[src/rtl/display_pkg.sv]
// Shared types and constants for the decimal display path.
package display_pkg;
  localparam int NIBBLE = 4;

  typedef enum logic {IDLE, CONV} bcd_state_t;

  typedef logic [3:0] bcd_digit_t;
endpackage

[src/rtl/bcd_converter_digit_adj.sv]
// Shift-add-3 digit correction: a digit of 5 or more gets 3 added so the following left shift carries into the next decade.
module bcd_digit_adj
  import display_pkg::*;
(
  input  bcd_digit_t digit_i,
  output bcd_digit_t digit_o
);
  assign digit_o = (digit_i >= 4'd5) ? digit_i + 4'd3 : digit_i;
endmodule

[src/rtl/bcd_converter.sv]
// Iterative binary-to-BCD converter, one bit per clock, WIDTH cycles per result.
// Optional macro BCD_SATURATE_EN: on overflow bcd_o shows all nines instead of the low digits.
module bcd_converter
  import display_pkg::*;
#(
  parameter int WIDTH  = 16,
  parameter int DIGITS = 4
) (
  input  logic                     clk_i,
  input  logic                     rst_i,
  input  logic                     start_i,
  input  logic [WIDTH-1:0]         bin_i,
  output logic                     busy_o,
  output logic                     valid_o,
  output logic [DIGITS*NIBBLE-1:0] bcd_o,
  output logic                     ovf_o
);
  localparam int FULL = (WIDTH + 2) / 3;
  localparam int EXT  = (FULL > DIGITS) ? FULL : DIGITS;
  localparam int CW   = $clog2(WIDTH + 1);

  bcd_state_t                state_q;
  logic [FULL*NIBBLE-1:0]    scr_q;
  logic [FULL*NIBBLE-1:0]    scr_adj;
  logic [FULL*NIBBLE-1:0]    scr_d;
  logic [WIDTH-1:0]          shift_q;
  logic [WIDTH-1:0]          shift_d;
  logic [CW-1:0]             cnt_q;
  logic                      last;
  logic                      valid_q;
  logic                      ovf_q;
  logic                      ovf_d;
  logic [DIGITS*NIBBLE-1:0]  bcd_q;
  logic [DIGITS*NIBBLE-1:0]  bcd_d;
  logic [EXT*NIBBLE-1:0]     scr_ext;

  for (genvar i = 0; i < FULL; i++) begin : g_adj
    bcd_digit_adj u_adj (
      .digit_i(scr_q[i*NIBBLE +: NIBBLE]),
      .digit_o(scr_adj[i*NIBBLE +: NIBBLE])
    );
  end

  // Zero-extending to EXT digits makes the overflow test vanish when DIGITS covers every scratch digit.
  always_comb begin
    scr_d   = {scr_adj[FULL*NIBBLE-2:0], shift_q[WIDTH-1]};
    shift_d = shift_q << 1;
    scr_ext = (EXT*NIBBLE)'(scr_d);
    ovf_d   = |(scr_ext >> (DIGITS*NIBBLE));
    bcd_d   = scr_ext[DIGITS*NIBBLE-1:0];
`ifdef BCD_SATURATE_EN
    if (ovf_d) begin
      bcd_d = {DIGITS{4'd9}};
    end
`endif
    last    = (cnt_q == CW'(WIDTH - 1));
  end

  always_ff @(posedge clk_i or posedge rst_i) begin
    if (rst_i) begin
      state_q <= IDLE;
      scr_q   <= '0;
      shift_q <= '0;
      cnt_q   <= '0;
      valid_q <= 1'b0;
      bcd_q   <= '0;
      ovf_q   <= 1'b0;
    end else begin
      valid_q <= 1'b0;
      case (state_q)
        IDLE: begin
          if (start_i) begin
            shift_q <= bin_i;
            scr_q   <= '0;
            cnt_q   <= '0;
            state_q <= CONV;
          end
        end
        CONV: begin
          scr_q   <= scr_d;
          shift_q <= shift_d;
          cnt_q   <= cnt_q + CW'(1);
          if (last) begin
            state_q <= IDLE;
            valid_q <= 1'b1;
            bcd_q   <= bcd_d;
            ovf_q   <= ovf_d;
          end
        end
      endcase
    end
  end

  assign busy_o  = (state_q == CONV);
  assign valid_o = valid_q;
  assign bcd_o   = bcd_q;
  assign ovf_o   = ovf_q;
endmodule

[config.mk]
export PLATFORM = ihp-sg13g2
export DESIGN_NAME = bcd_converter
export DESIGN_NICKNAME = d
export VERILOG_FILES = /design/src/rtl/display_pkg.sv /design/src/rtl/bcd_converter_digit_adj.sv /design/src/rtl/bcd_converter.sv
export SDC_FILE = /design/constraint.sdc
export NUM_CORES = 1
export LEC_CHECK = 0
export BUFFER_PORTS_ARGS = -buffer_cell sg13g2_buf_2
export CORE_ASPECT_RATIO = 1.4
export CORE_MARGIN = 30
export CORE_UTILIZATION = 40
export DETAILED_ROUTE_END_ITERATION = 16
export SLEW_MARGIN = 10
export SYNTH_ARGS = -nofsm -noshare
export SYNTH_HDL_FRONTEND = slang
export SYNTH_SLANG_ARGS = --single-unit
[constraint.sdc]
create_clock -name clk_i -period 4.1 [get_ports clk_i]
set_clock_uncertainty 0.2 [all_clocks]
set_input_delay 0 -clock clk_i [delete_from_list [all_inputs] [get_ports clk_i]]
set_output_delay 0 -clock clk_i [all_outputs]
set_load 0.1 [all_outputs]
[After elaboration in Yosys (flattened, before gate mapping)]
Cells that the tools add are included.
Storage, ports and cells
  flip-flop bits (word level): 64
  bits of input ports: 19
  word-level logic and storage cells: 42
Operators by class
  add/subtract/negate cells: 7
  magnitude comparators: 6
  equality and inequality tests: 2
  multiplexer cells: 17
  bitwise gates (word level): 1
  reduce and logical (&&, ||, !) cells: 2
Operator list (count)
  case mux 24 bit (2 select lines): 1
  case mux 16 bit (2 select lines): 1
  >= comparator 4 x 3 -> 1 bit, second input constant: 6
  two-way mux 24 bit: 1
  adder 4 x 2 -> 4 bit, second input constant: 5
  two-way mux 4 bit: 5
  two-way mux 16 bit: 1
  case mux 5 bit (2 select lines): 1
  OR reduction 8 bit: 1
  adder 5 x 1 -> 5 bit, second input constant: 1
  equality test 5 x 4 -> 1 bit, second input constant: 1
  two-way mux 5 bit: 1
  two-way mux 1 bit: 4
  adder 3 x 2 -> 3 bit, second input constant: 1
  two-way mux 3 bit: 1
  inequality test 2 bit, second input constant: 1
  case mux 1 bit (2 select lines): 1
  AND reduction 2 bit: 1
  NOT 1 bit: 1

[Logic depth before layout (Yosys ltp)]
Gate-level depths: netlist of the first run.
  word-level depth: 3
  mapped depth: 7

[Modules after synthesis]
Synthesis of the first run repeated with hierarchy kept, for this count alone.
Second synthesis, totals
  cells, all modules: 317
  area, all modules: 5687.2 µm²
Modules (own cells, without submodules)
  bcd_converter: times used 1, cells an instance 239, area an instance 4827.4 µm², sequential area each 3135.3 µm²
  bcd_digit_adj: times used 6, cells an instance 13, area an instance 143.3 µm², sequential area each 0.0 µm²

[Worst setup path after synthesis of the first run]
OpenSTA, ideal clock, no wires.
  kind: register to register
  from: register state_q (netlist: busy_o)
  to: register bcd_q[0] (netlist: bcd_o[0])
  setup time: 126 ps
  arrival time: 1206 ps
  required time: 3774 ps
  path slack: 2568 ps
  stages on the path, launching flop included: 7
  cell sequence: dfrbpq_1 > buf_8 > nand3_1 > nor3_2 > buf_8 > buf_16 > mux2_1
On the way
  longest elaborated chain between the ends: 1
Ends and longest elaborated chain
  start: declaration: line bcd_converter.sv:22  | bcd_state_t state_q;
  start signal: assignment: line bcd_converter.sv:61  | state_q <= IDLE;
  start signal: assignment: line bcd_converter.sv:76  | state_q <= CONV;
  start signal: assignment: line bcd_converter.sv:84  | state_q <= IDLE;
  AND reduction 2 bit (no source line)
  end signal: assignment: line bcd_converter.sv:66  | bcd_q <= '0;
  end signal: assignment: line bcd_converter.sv:86  | bcd_q <= bcd_d;
  end: declaration: line bcd_converter.sv:33  | logic [DIGITS*NIBBLE-1:0] bcd_q;
No other way between the ends.
A chain may end at the register's enable or synchronous reset.

[Final worst setup path of the first run]
  from: input port start_i
  to: register shift_q[3]
On the way
  longest elaborated chain between the ends: 1
Ends and longest elaborated chain
  start: declaration: line bcd_converter.sv:11  | input logic start_i,
  inequality test 2 bit (no source line)
  end signal: assignment: line bcd_converter.sv:73  | shift_q <= bin_i;
  end signal: assignment: line bcd_converter.sv:81  | shift_q <= shift_d;
  end: declaration: line bcd_converter.sv:26  | logic [WIDTH-1:0] shift_q;
No other way between the ends.

==> results.sh, run 1 <==
export IMPL_status="finished with violations"
export IMPL_violations="fanout limit"
export IMPL_cap_viol_max_count=0
export IMPL_maxSlewHeadroom_pct=90.26
export IMPL_fill_cells=737
export IMPL_clock_latency_ns=0.29
export IMPL_post_drt_wl_per_cell_um=23.52
export IMPL_avgSynthCellArea_um2=17.24
export IMPL_cts_setup_buffers=0
export IMPL_cts_htree_levels=4
export IMPL_detailed_place_area_um2=5988
export IMPL_cts_made_buffers=17
export IMPL_p_clk_share_pct=27.3
export IMPL_crit_path_start_kind="primary input"
export IMPL_core_area_um2=13960
export IMPL_grt_overflow=0
export IMPL_p_leak_uw=0.4762
export IMPL_crit_path_max_fanout=8
export IMPL_yosysUniqueCellTypes=28
export IMPL_fp_dieW_um=160.3
export IMPL_muxShareOfSynthArea_pct=4.184
export IMPL_grt_max_degree=17
export IMPL_gp_congestion=0.5165
export IMPL_cts_tree="done"
export IMPL_seq_area_um2=3135
export IMPL_clk_pin_slew_ns=0.03
export IMPL_gr_usage_all_layers_pct=4.483
export IMPL_root_buffer="buf_8"
export IMPL_grt_pass1_wl_mm=16.43
export IMPL_grt_pass1_vias=2631
export IMPL_min_path_type="reg2reg"
export IMPL_syn_cell_area_um2=5637
export IMPL_synth_xor_area_share_pct=1.545
export IMPL_dpl_hpwl_mm=7.219
export IMPL_rows=37
export IMPL_ant_nets=0
export IMPL_synth_simple_area_share_pct=18.48
export IMPL_swShare_pct=30.00
export IMPL_n_tap_cell=0
export IMPL_synth_warnings=1
export IMPL_wl_metal3_mm=4.549
export IMPL_layout_drive_gt1_share_pct=13.07
export IMPL_num_nets_final=457
export IMPL_fanout_violations=1
export IMPL_rsz0062_at_grt="false"
export IMPL_comb_power_share_pct=26.7
export IMPL_clock_path_buffers=2
export IMPL_syn_num_nets=346
export IMPL_setup_tns_ns=0
export IMPL_final_common_cell="dfrbpq_1"
export IMPL_num_vias=2609
export IMPL_path_buf_inv=5
export IMPL_stdcell_area_um2=7390
export IMPL_slowest_delay_ns=0.39
export IMPL_synth_compound_area_share_pct=15.51
export IMPL_port_buffer_count=37
export IMPL_drt_initial_drc_count=103
export IMPL_worst_path_max_delay_cell="dlygate4sd3_1"
export IMPL_highest_layer="Metal4"
export IMPL_path_cells="dlygate4sd3_1 > buf_2 > buf_1 > and2_1 > dlygate4sd3_1 > a21oi_1 > dlygate4sd3_1 > o21ai_1"
export IMPL_power_density_nw_per_um2=395.4
export IMPL_antenna_found_initial=0
export IMPL_pwr_share_seq_pct=46.0
export IMPL_vias_per_cell=5.984
export IMPL_ir_drop_mv=3.721
export IMPL_antenna_diode_count=0
export IMPL_wl_metal4_um=216
export IMPL_drv_slew=0
export IMPL_cpMostUsedCell="dlygate4sd3_1"
export IMPL_required_ns=4.05
export IMPL_synth_comb_area_leader="simple AND/OR/NAND/NOR gates"
export IMPL_cp_top_family="buffers and inverters"
export IMPL_syn_inst=327
export IMPL_setup_viol=0
export IMPL_ios=38
export IMPL_tightest_slew_ns=0.2441
export IMPL_critPathKind="in2reg"
export IMPL_drc=0
export IMPL_drt_pass1_iter_count=4
export IMPL_intPower_uw=2045
export IMPL_final_cell_mix="dfrbpq_1, o21ai_1, nand2_1, dlygate4sd3_1, buf_2"
export IMPL_crit_path_end_kind="register"
export IMPL_switchingPower_uw=876.7
export IMPL_crit_arrival_ns=1.66
export IMPL_area_growth_pct=31.09
export IMPL_die_area_um2=32140
export IMPL_yosys_register_bits=64
export IMPL_max_freq_mhz=584.5
export IMPL_seq_area_frac_synth_pct=55.62
export IMPL_wirelength_mm=10.26
export IMPL_start_util_pct=40.37
export IMPL_fin_crit_ns=1.711
export IMPL_fp_dieH_um=200.5
export IMPL_fin_crit_sh_pct=41.73
export IMPL_metal2Wirelength_mm=5.490
export IMPL_cts_sinks=64
export IMPL_multi_input_area_um2=2239
export IMPL_finalHoldViolCount=0
registers in the layout, indices dropped and copies added (netlist names):
signal and flops:
shift_q 16, valid_o 1, bcd_o 16, cnt_q 5, busy_o 1, scr_q 24
ovf_o 1
cells in the mapped netlist:
cell	instances	area [um2]
nand3_1	19	172.4
o21ai_1	45	408.2
nand2_1	43	312.1
nor2b_1	2	18.14
or3_1	2	25.40
or2_1	5	45.36
buf_2	4	36.29
nor3_1	4	36.29
nand4_1	2	21.77
nor2_2	1	10.89
buf_8	3	70.76
a221oi_1	1	14.52
nor2_1	26	188.7
a22oi_1	10	108.5
dfrbpq_1	64	3135
inv_1	7	38.10
and2_1	15	136.1
buf_16	1	45.36
a21oi_1	35	317.5
xnor2_1	4	58.06
inv_2	1	7.258
mux2_1	13	235.9
nand2b_1	5	45.36
nand3b_1	1	12.70
nor3_2	1	16.33
a21o_1	2	25.40
buf_1	9	65.32
xor2_1	2	29.03
power by group through the flow:
stage / clock network (uW) / logic [uW] / registers, uW
final: 798 / 780 / 1340
after global routing: 833 / 849 / 1370
after global placement: 0 / 744 / 1340
after detailed placement: 0 / 755 / 1350
after floorplan: 0 / 359 / 1570
after CTS: 808 / 786 / 1340
worst reg2reg max path: stages, from the launching register on:
cell and delay (ns):
dfrbpq_1 0.18, buf_1 0.16, buf_1 0.20, buf_1 0.16, buf_1 0.19, a21oi_1 0.06
dlygate4sd3_1 0.39
path summary, 6_finish.rpt:
path,start,endpoint,slack (ns),cells past startpoint
max in group asynchronous,rst_i,scr_q[18]$_DFFE_PP0P_,2.80,6
hold / removal,shift_q[3]$_DFFE_PP0P_,shift_q[4]$_DFFE_PP0P_,0.09,2
setup reg to reg,busy_o$_DFF_PP0_,shift_q[0]$_DFFE_PP0P_,2.44,6
hold reg to reg,shift_q[3]$_DFFE_PP0P_,shift_q[4]$_DFFE_PP0P_,0.09,2
setup / recovery,start_i,shift_q[3]$_DFFE_PP0P_,2.39,8
min in group asynchronous,rst_i,shift_q[1]$_DFFE_PP0P_,0.36,4
routing by layer:
| metal | global-route usage [%] | up-vias |
|---|---|---|
| Metal4 | 0.1714 | 0 |
| Metal3 | 7.006 | 44 |
| Metal2 | 11.31 | 1162 |
| Metal1 | - | 1403 |
| Metal5 | 0 | - |
what timing repair did:
| action | 4_1_cts | 5_1_grt |
|---|---|---|
| gates resized for setup | 0 | 0 |
| hold endpoints to repair | 34 | 0 |
| hold buffers | 40 | 0 |
cells by family after synthesis:
kind of cell | Yosys count
flip-flops | 64
AND/OR/NAND/NOR | 126
XOR/XNOR | 6
multiplexers | 13
AO/OA/AOI/OAI | 93
buffers and inverters | 25
through the flow:
| step | util (%) | total power [uW] | setup slack [ns] | hold slack (ns) | cells |
|---|---|---|---|---|---|
| after detailed placement | 42.88 | 2104 | 2.615 | -0.01564 | 379 |
| after global routing | 52.92 | 3052 | 2.315 | 0.1045 | 436 |
| final | 52.92 | 2922 | 2.389 | 0.08914 | 436 |
| after floorplan | - | 1929 | 2.568 | -0.09424 | 327 |
| after global placement | 42.88 | 2088 | 2.652 | -0.02081 | 379 |
| after CTS | 52.92 | 2938 | 2.489 | 0.08927 | 436 |
layout make-up:
| class | count | area share (%) |
|---|---|---|
| Sequential cell | 64 | 42.43 |
| Multi-Input combinational cell | 238 | 30.30 |
| Timing Repair Buffer | 109 | 16.52 |
| Clock buffer | 17 | 10.14 |
| Inverter | 8 | 0.6138 |
Power figures use the tool's default switching activity.
==> inputs of run 2 (changes only) <==
--- a/config.mk
+++ b/config.mk
@@ -5,6 +5,7 @@
 export SDC_FILE = /design/constraint.sdc
 export NUM_CORES = 1
 export LEC_CHECK = 0
+export ABC_AREA = 1
 export BUFFER_PORTS_ARGS = -buffer_cell sg13g2_buf_2
 export CORE_ASPECT_RATIO = 1.4
 export CORE_MARGIN = 30
==> constraint.sdc (replaced) <==
create_clock -name clk_i -period 1.4 [get_ports clk_i]
set_clock_uncertainty 0.2 [all_clocks]
set_input_delay 0 -clock clk_i [delete_from_list [all_inputs] [get_ports clk_i]]
set_output_delay 0 -clock clk_i [all_outputs]
set_load 0.1 [all_outputs]
==> results.sh, run 2 <==
export IMPL_final_common_cell="dfrbpq_1"
export IMPL_grt_pass1_wl_mm=15.56
export IMPL_antenna_found_initial=0
export IMPL_dpl_hpwl_mm=7.338
export IMPL_drt_initial_drc_count=151
export IMPL_syn_num_nets=341
export IMPL_instances_no_fill=430
export IMPL_swShare_pct=33.58
export IMPL_netlist_area_leader_share_pct=57.81
export IMPL_root_buffer="buf_4"
export IMPL_required_ns=1.40
export IMPL_yosysUniqueCellTypes=23
export IMPL_cp_depth=6
export IMPL_clk_pin_slew_ns=0.03
export IMPL_intPower_uw=5619
export IMPL_fin_crit_ns=1.301
export IMPL_ir_drop_mv=13.39
export IMPL_whs_ns=0.02909
export IMPL_regToRegSetupSlack_ns=0.1
export IMPL_synth_area_top_cells="dfrbpq_1, nor2_1, o21ai_1, nand2_1, mux2_1"
export IMPL_syn_cell_area_um2=5423
export IMPL_fin_crit_sh_pct=92.92
export IMPL_tightest_slew_ns=0.2205
export IMPL_crit_path_end_kind="register"
export IMPL_synth_top_cell_by_area="dfrbpq_1"
export IMPL_status="finished with violations"
export IMPL_violations="fanout limit"
export IMPL_ios=38
export IMPL_final_cell_mix="dfrbpq_1, nor2_1, o21ai_1, nand2_1, buf_1"
export IMPL_gp_congestion=0.4946
export IMPL_slowest_delay_ns=0.19
export IMPL_r2r_cells=6
export IMPL_num_vias=2390
export IMPL_path_buf_inv=3
export IMPL_die_area_um2=31330
export IMPL_cts_setup_buffers=0
export IMPL_port_buffer_count=37
export IMPL_path_cells="buf_1 > inv_2 > nand2_2 > buf_1 > nor2_1 > nor3_1"
export IMPL_cts_made_buffers=17
export IMPL_cpMostUsedCell="buf_1"
export IMPL_setup_viol=0
export IMPL_seq_area_um2=3137
export IMPL_setup_tns_ns=0
export IMPL_cts_sinks=64
export IMPL_antenna_diode_count=0
export IMPL_dp_cells=379
export IMPL_grt_pass1_vias=2461
export IMPL_clock_latency_ns=0.34
export IMPL_startpoint="busy_o$_DFF_PP0_"
export IMPL_min_path_type="in2reg"
export IMPL_top_register="scr_q"
export IMPL_power_density_nw_per_um2=1266
export IMPL_max_freq_mhz=768.7
export IMPL_fp_dieW_um=158.4
export IMPL_largest_reg_flops=24
export IMPL_rsz0062_at_grt="false"
export IMPL_r2r_start="busy_o$_DFF_PP0_"
export IMPL_fp_dieH_um=197.8
export IMPL_p_leak_uw=0.4569
export IMPL_n_tap_cell=0
export IMPL_fill_cells=768
export IMPL_clock_path_buffers=2
export IMPL_crit_path_start_kind="register"
export IMPL_crit_path_max_fanout=8
export IMPL_fanout_violations=1
export IMPL_cap_viol_max_count=0
export IMPL_comb_power_share_pct=33.9
export IMPL_layout_setup_ws_ns=0.09914
export IMPL_cp_top_family="buffers and inverters"
export IMPL_drt_pass1_iter_count=4
export IMPL_finalHoldViolCount=0
export IMPL_drc=0
export IMPL_core_area_um2=13330
export IMPL_worst_path_max_delay_cell="dfrbpq_2"
export IMPL_pwr_share_seq_pct=48.1
export IMPL_synth_warnings=1
export IMPL_r2r_end="shift_q[4]$_DFFE_PP0P_"
export IMPL_layout_drive_gt1_share_pct=17.91
export IMPL_synth_most_common_cell="dfrbpq_1"
export IMPL_dp_slack_ns=0.09820
export IMPL_seq_area_frac_synth_pct=57.81
export IMPL_vias_per_cell=5.558
export IMPL_syn_inst=322
export IMPL_cts_tree="done"
export IMPL_final_util_pct=50.16
export IMPL_crit_arrival_ns=1.30
export IMPL_synth_ff_type="dfrbpq_1"
export IMPL_drv_slew=0
export IMPL_maxSlewHeadroom_pct=91.21
export IMPL_grt_max_degree=17
export IMPL_yosys_register_bits=64
export IMPL_critPathKind="reg2reg"
export IMPL_rows=36
export IMPL_num_nets_final=436
export IMPL_grt_overflow=0
export IMPL_gr_usage_all_layers_pct=4.460
export IMPL_p_clk_share_pct=17.9
export IMPL_ant_nets=0
export IMPL_multi_input_area_um2=1969
export IMPL_post_drt_wl_per_cell_um=22.43
export IMPL_area_growth_pct=23.25
export IMPL_avgSynthCellArea_um2=16.84
export IMPL_start_util_pct=40.70
export IMPL_synth_commonest_cells="dfrbpq_1, nor2_1, o21ai_1, nand2_1, inv_1"
export IMPL_cts_htree_levels=4
export IMPL_switchingPower_uw=2842
export IMPL_wirelength_mm=9.647
export IMPL_worstSetupEndpoint="shift_q[4]$_DFFE_PP0P_"
-- run 2: cell count changes after synthesis, sizes merged, moves of 6 or more --
cell and change:
inv +24, nor2 +41, a22oi -6, nand3 -17
and2 -15, nor3 +11, buf -7, a21oi -27
-- run 2: worst min-delay path by stage --
stage                          from                 endpoint  slack, ns  depth (start not counted)
after floorplan            bin_i[0]   shift_q[0]$_DFFE_PP0P_      -0.09                          2
after global placement     bin_i[0]   shift_q[0]$_DFFE_PP0P_      -0.02                          3
after detailed placement   bin_i[0]   shift_q[0]$_DFFE_PP0P_      -0.02                          3
after CTS                  bin_i[7]   shift_q[7]$_DFFE_PP0P_       0.01                          4
after global routing      bin_i[15]  shift_q[15]$_DFFE_PP0P_       0.01                          4
final                      bin_i[9]   shift_q[9]$_DFFE_PP0P_       0.03                          4
-- run 2: through the flow --
step / total power, uW / area (um2)
finish: 8462 / 6684
global route: 8931 / 6684
CTS: 8541 / 6684
detailed placement: 6960 / 5866
global placement: 6895 / 5866
floorplan: 6298 / 5427
-- run 2: cells by family (layout without fill, tap and decap cells) --
group | Yosys count | after routing | share of synthesized area (%)
flops | 64 | 64 | 57.81
simple gates | 139 | 139 | 20.34
buf+inv | 42 | 150 | 5.888
xor+xnor | 9 | 9 | 2.409
compound gates | 57 | 57 | 9.867
mux | 11 | 11 | 3.680
-- run 2: routing by layer --
metal	global-route usage, %	routed length, um	vias to the layer above
Metal4	0	172	0
Metal1	-	-	1303
Metal3	6.624	4021	28
Metal5	0	0	-
Metal2	11.87	5453	1059
-- run 2: layout make-up --
type	instances	share of cell area, %
Timing Repair Buffer	86	13.33
Multi-Input combinational cell	216	29.45
Sequential cell	64	46.93
Clock buffer	32	7.492
Inverter	32	2.796
-- run 2: worst min-delay path, cell delays in order --
cell and delay (ns):
dlygate4sd3_1 0.36, buf_2 0.07, nor2_1 0.06, nor3_1 0.04
-- run 2: power by group through the flow --
stage / combinational, uW / sequential [uW] / clock [uW]
6_report: 2870 / 4070 / 1520
5_1_grt: 3170 / 4140 / 1620
4_1_cts: 2920 / 4080 / 1550
3_5_place_dp: 2860 / 4100 / 0
3_3_place_gp: 2820 / 4080 / 0
2_1_floorplan: 1470 / 4830 / 0
-- run 2: repair_timing --
action                                 4_1_cts  5_1_grt
gates resized for setup                      2        0
hold buffers                                19        0
setup endpoints to repair                    1        0
endpoints found under the hold margin       85        0
==> inputs of run 3 (changes only) <==
==> constraint.sdc (replaced) <==
create_clock -name clk_i -period 1.4 [get_ports clk_i]
set_clock_uncertainty 0.2 [all_clocks]
set_input_delay 0.28 -clock clk_i [delete_from_list [all_inputs] [get_ports clk_i]]
set_output_delay 0.28 -clock clk_i [all_outputs]
set_load 0.1 [all_outputs]
==> results.sh, run 3 (synthesis gave the netlist of run 2 again) <==
export IMPL_status="finished with violations"
export IMPL_violations="fanout limit"
export IMPL_power_density_nw_per_um2=1280
export IMPL_layout_drive_gt1_share_pct=19.43
export IMPL_gr_usage_all_layers_pct=4.507
export IMPL_ant_nets=0
export IMPL_cts_made_buffers=17
export IMPL_crit_path_start_kind="register"
export IMPL_core_area_um2=13330
export IMPL_wirelength_mm=9.822
export IMPL_layout_setup_ws_ns=0.1049
export IMPL_rsz0062_at_grt="false"
export IMPL_stdcell_area_um2=6617
export IMPL_dpl_hpwl_mm=7.462
export IMPL_post_drt_wl_per_cell_um=23.27
export IMPL_regToRegSetupSlack_ns=0.14
export IMPL_finalPower_uw=8467
export IMPL_area_growth_pct=22.01
export IMPL_num_nets_final=428
export IMPL_antenna_found_initial=0
export IMPL_worstSetupEndpoint="busy_o"
export IMPL_fanout_violations=1
export IMPL_finalHoldViolCount=0
export IMPL_fin_crit_sh_pct=92.51
export IMPL_gp_congestion=0.4937
export IMPL_crit_path_max_fanout=8
export IMPL_p_leak_uw=0.4567
export IMPL_required_ns=0.92
export IMPL_drt_initial_drc_count=108
export IMPL_root_buffer="buf_4"
export IMPL_min_path_type="in2async"
export IMPL_cts_setup_buffers=0
export IMPL_grt_pass1_vias=2370
export IMPL_grt_metal2_usage_pct=12.35
export IMPL_ir_drop_mv=7.251
export IMPL_startpoint="busy_o$_DFF_PP0_"
export IMPL_tightest_slew_ns=0.2317
export IMPL_cp_top_family="buffers and inverters"
export IMPL_fp_dieW_um=158.4
export IMPL_cts_htree_levels=4
export IMPL_cp_depth=2
export IMPL_antenna_diode_count=0
export IMPL_drc=0
export IMPL_grt_util_metal3_pct=6.428
export IMPL_clock_path_buffers=2
export IMPL_max_freq_mhz=772.1
export IMPL_detailed_place_area_um2=5839
export IMPL_critPathKind="reg2out"
export IMPL_grt_pass1_wl_mm=15.59
export IMPL_grt_overflow=0
export IMPL_whs_ns=0.01933
export IMPL_fin_crit_ns=1.295
export IMPL_clock_latency_ns=0.33
export IMPL_cts_sinks=64
export IMPL_final_common_cell="dfrbpq_1"
export IMPL_largest_reg_flops=24
export IMPL_busiest_layer="Metal2"
export IMPL_ios=38
export IMPL_dp_slack_ns=0.1518
export IMPL_slowest_delay_ns=0.20
export IMPL_crit_path_end_kind="primary output"
export IMPL_use_metal4_pct=0
export IMPL_cap_viol_max_count=0
export IMPL_setup_tns_ns=0
export IMPL_r2r_end="bcd_o[1]$_DFFE_PP0P_"
export IMPL_port_buffer_count=37
export IMPL_top_register="scr_q"
export IMPL_path_buf_inv=2
export IMPL_start_util_pct=40.70
export IMPL_fp_dieH_um=197.8
export IMPL_final_cell_mix="dfrbpq_1, nor2_1, buf_2, o21ai_1, nand2_1"
export IMPL_grt_max_degree=17
export IMPL_n_tap_cell=0
export IMPL_rows=36
export IMPL_path_cells="buf_2 > buf_8"
export IMPL_vias_per_cell=5.640
export IMPL_die_area_um2=31330
export IMPL_crit_arrival_ns=0.82
export IMPL_r2r_start="cnt_q[0]$_DFFE_PP0P_"
export IMPL_num_vias=2380
export IMPL_drv_slew=0
export IMPL_worst_path_max_delay_cell="dfrbpq_2"
export IMPL_clk_pin_slew_ns=0.03
export IMPL_setup_viol=0
export IMPL_maxSlewHeadroom_pct=90.76
export IMPL_drt_pass1_iter_count=4
export IMPL_r2r_cells=6
export IMPL_cts_tree="done"
==> run 3: cell count changes in the layout (fill, tap and decap cells not counted) <==
cell,change
buf_1,-10
buf_2,+5
dlygate4sd3_1,-3
buf_4,-1
buf_8,+1
==> run 3: power breakdown <==
group	internal [uW]	switching [uW]
logic	942	1950
clock network	980	526
registers	3710	366
total	5630	2840
==> run 3: layer usage <==
layer / part of all wire, % / routed length, um / vias up
Metal3: 41 / 4072 / 22
Metal4: 0.79 / 78 / 3
Metal5: 0.22 / 22 / -
Metal1: - / - / 1286
Metal2: 58 / 5648 / 1069
==> run 3: worst min path at each step <==
stage / start / to / slack [ns] / cells after the start
after global routing: rst_i / bcd_o[2]$_DFFE_PP0P_ / 0.002 / 2
after floorplan: scr_q[14]$_DFFE_PP0P_ / scr_q[14]$_DFFE_PP0P_ / 0.07 / 2
after CTS: rst_i / bcd_o[2]$_DFFE_PP0P_ / 0.01 / 2
after global placement: scr_q[14]$_DFFE_PP0P_ / scr_q[14]$_DFFE_PP0P_ / 0.08 / 2
after detailed placement: scr_q[14]$_DFFE_PP0P_ / scr_q[14]$_DFFE_PP0P_ / 0.08 / 2
final: rst_i / scr_q[18]$_DFFE_PP0P_ / 0.02 / 2
==> run 3: final cells by class <==
type,count,area [um2]
repair buffers,78,823.7
clock buffers,32,500.8
inverters,32,186.9
multi-input cells,216,1969
fillers,785,6708
flip-flops and latches,64,3137
==> run 3: metrics by stage <==
stage	instances	utilization [%]
2_1_floorplan	322	-
3_3_place_gp	374	43.82
3_5_place_dp	374	43.82
4_1_cts	422	49.66
5_1_grt	422	49.66
6_report	422	49.66
==> run 3: timing repair <==
| action | in CTS | in global routing |
|---|---|---|
| endpoints found under the setup margin | 1 | 0 |
| hold endpoints to repair | 16 | 0 |
| gates resized for setup | 3 | 0 |
| hold buffers | 16 | 0 |
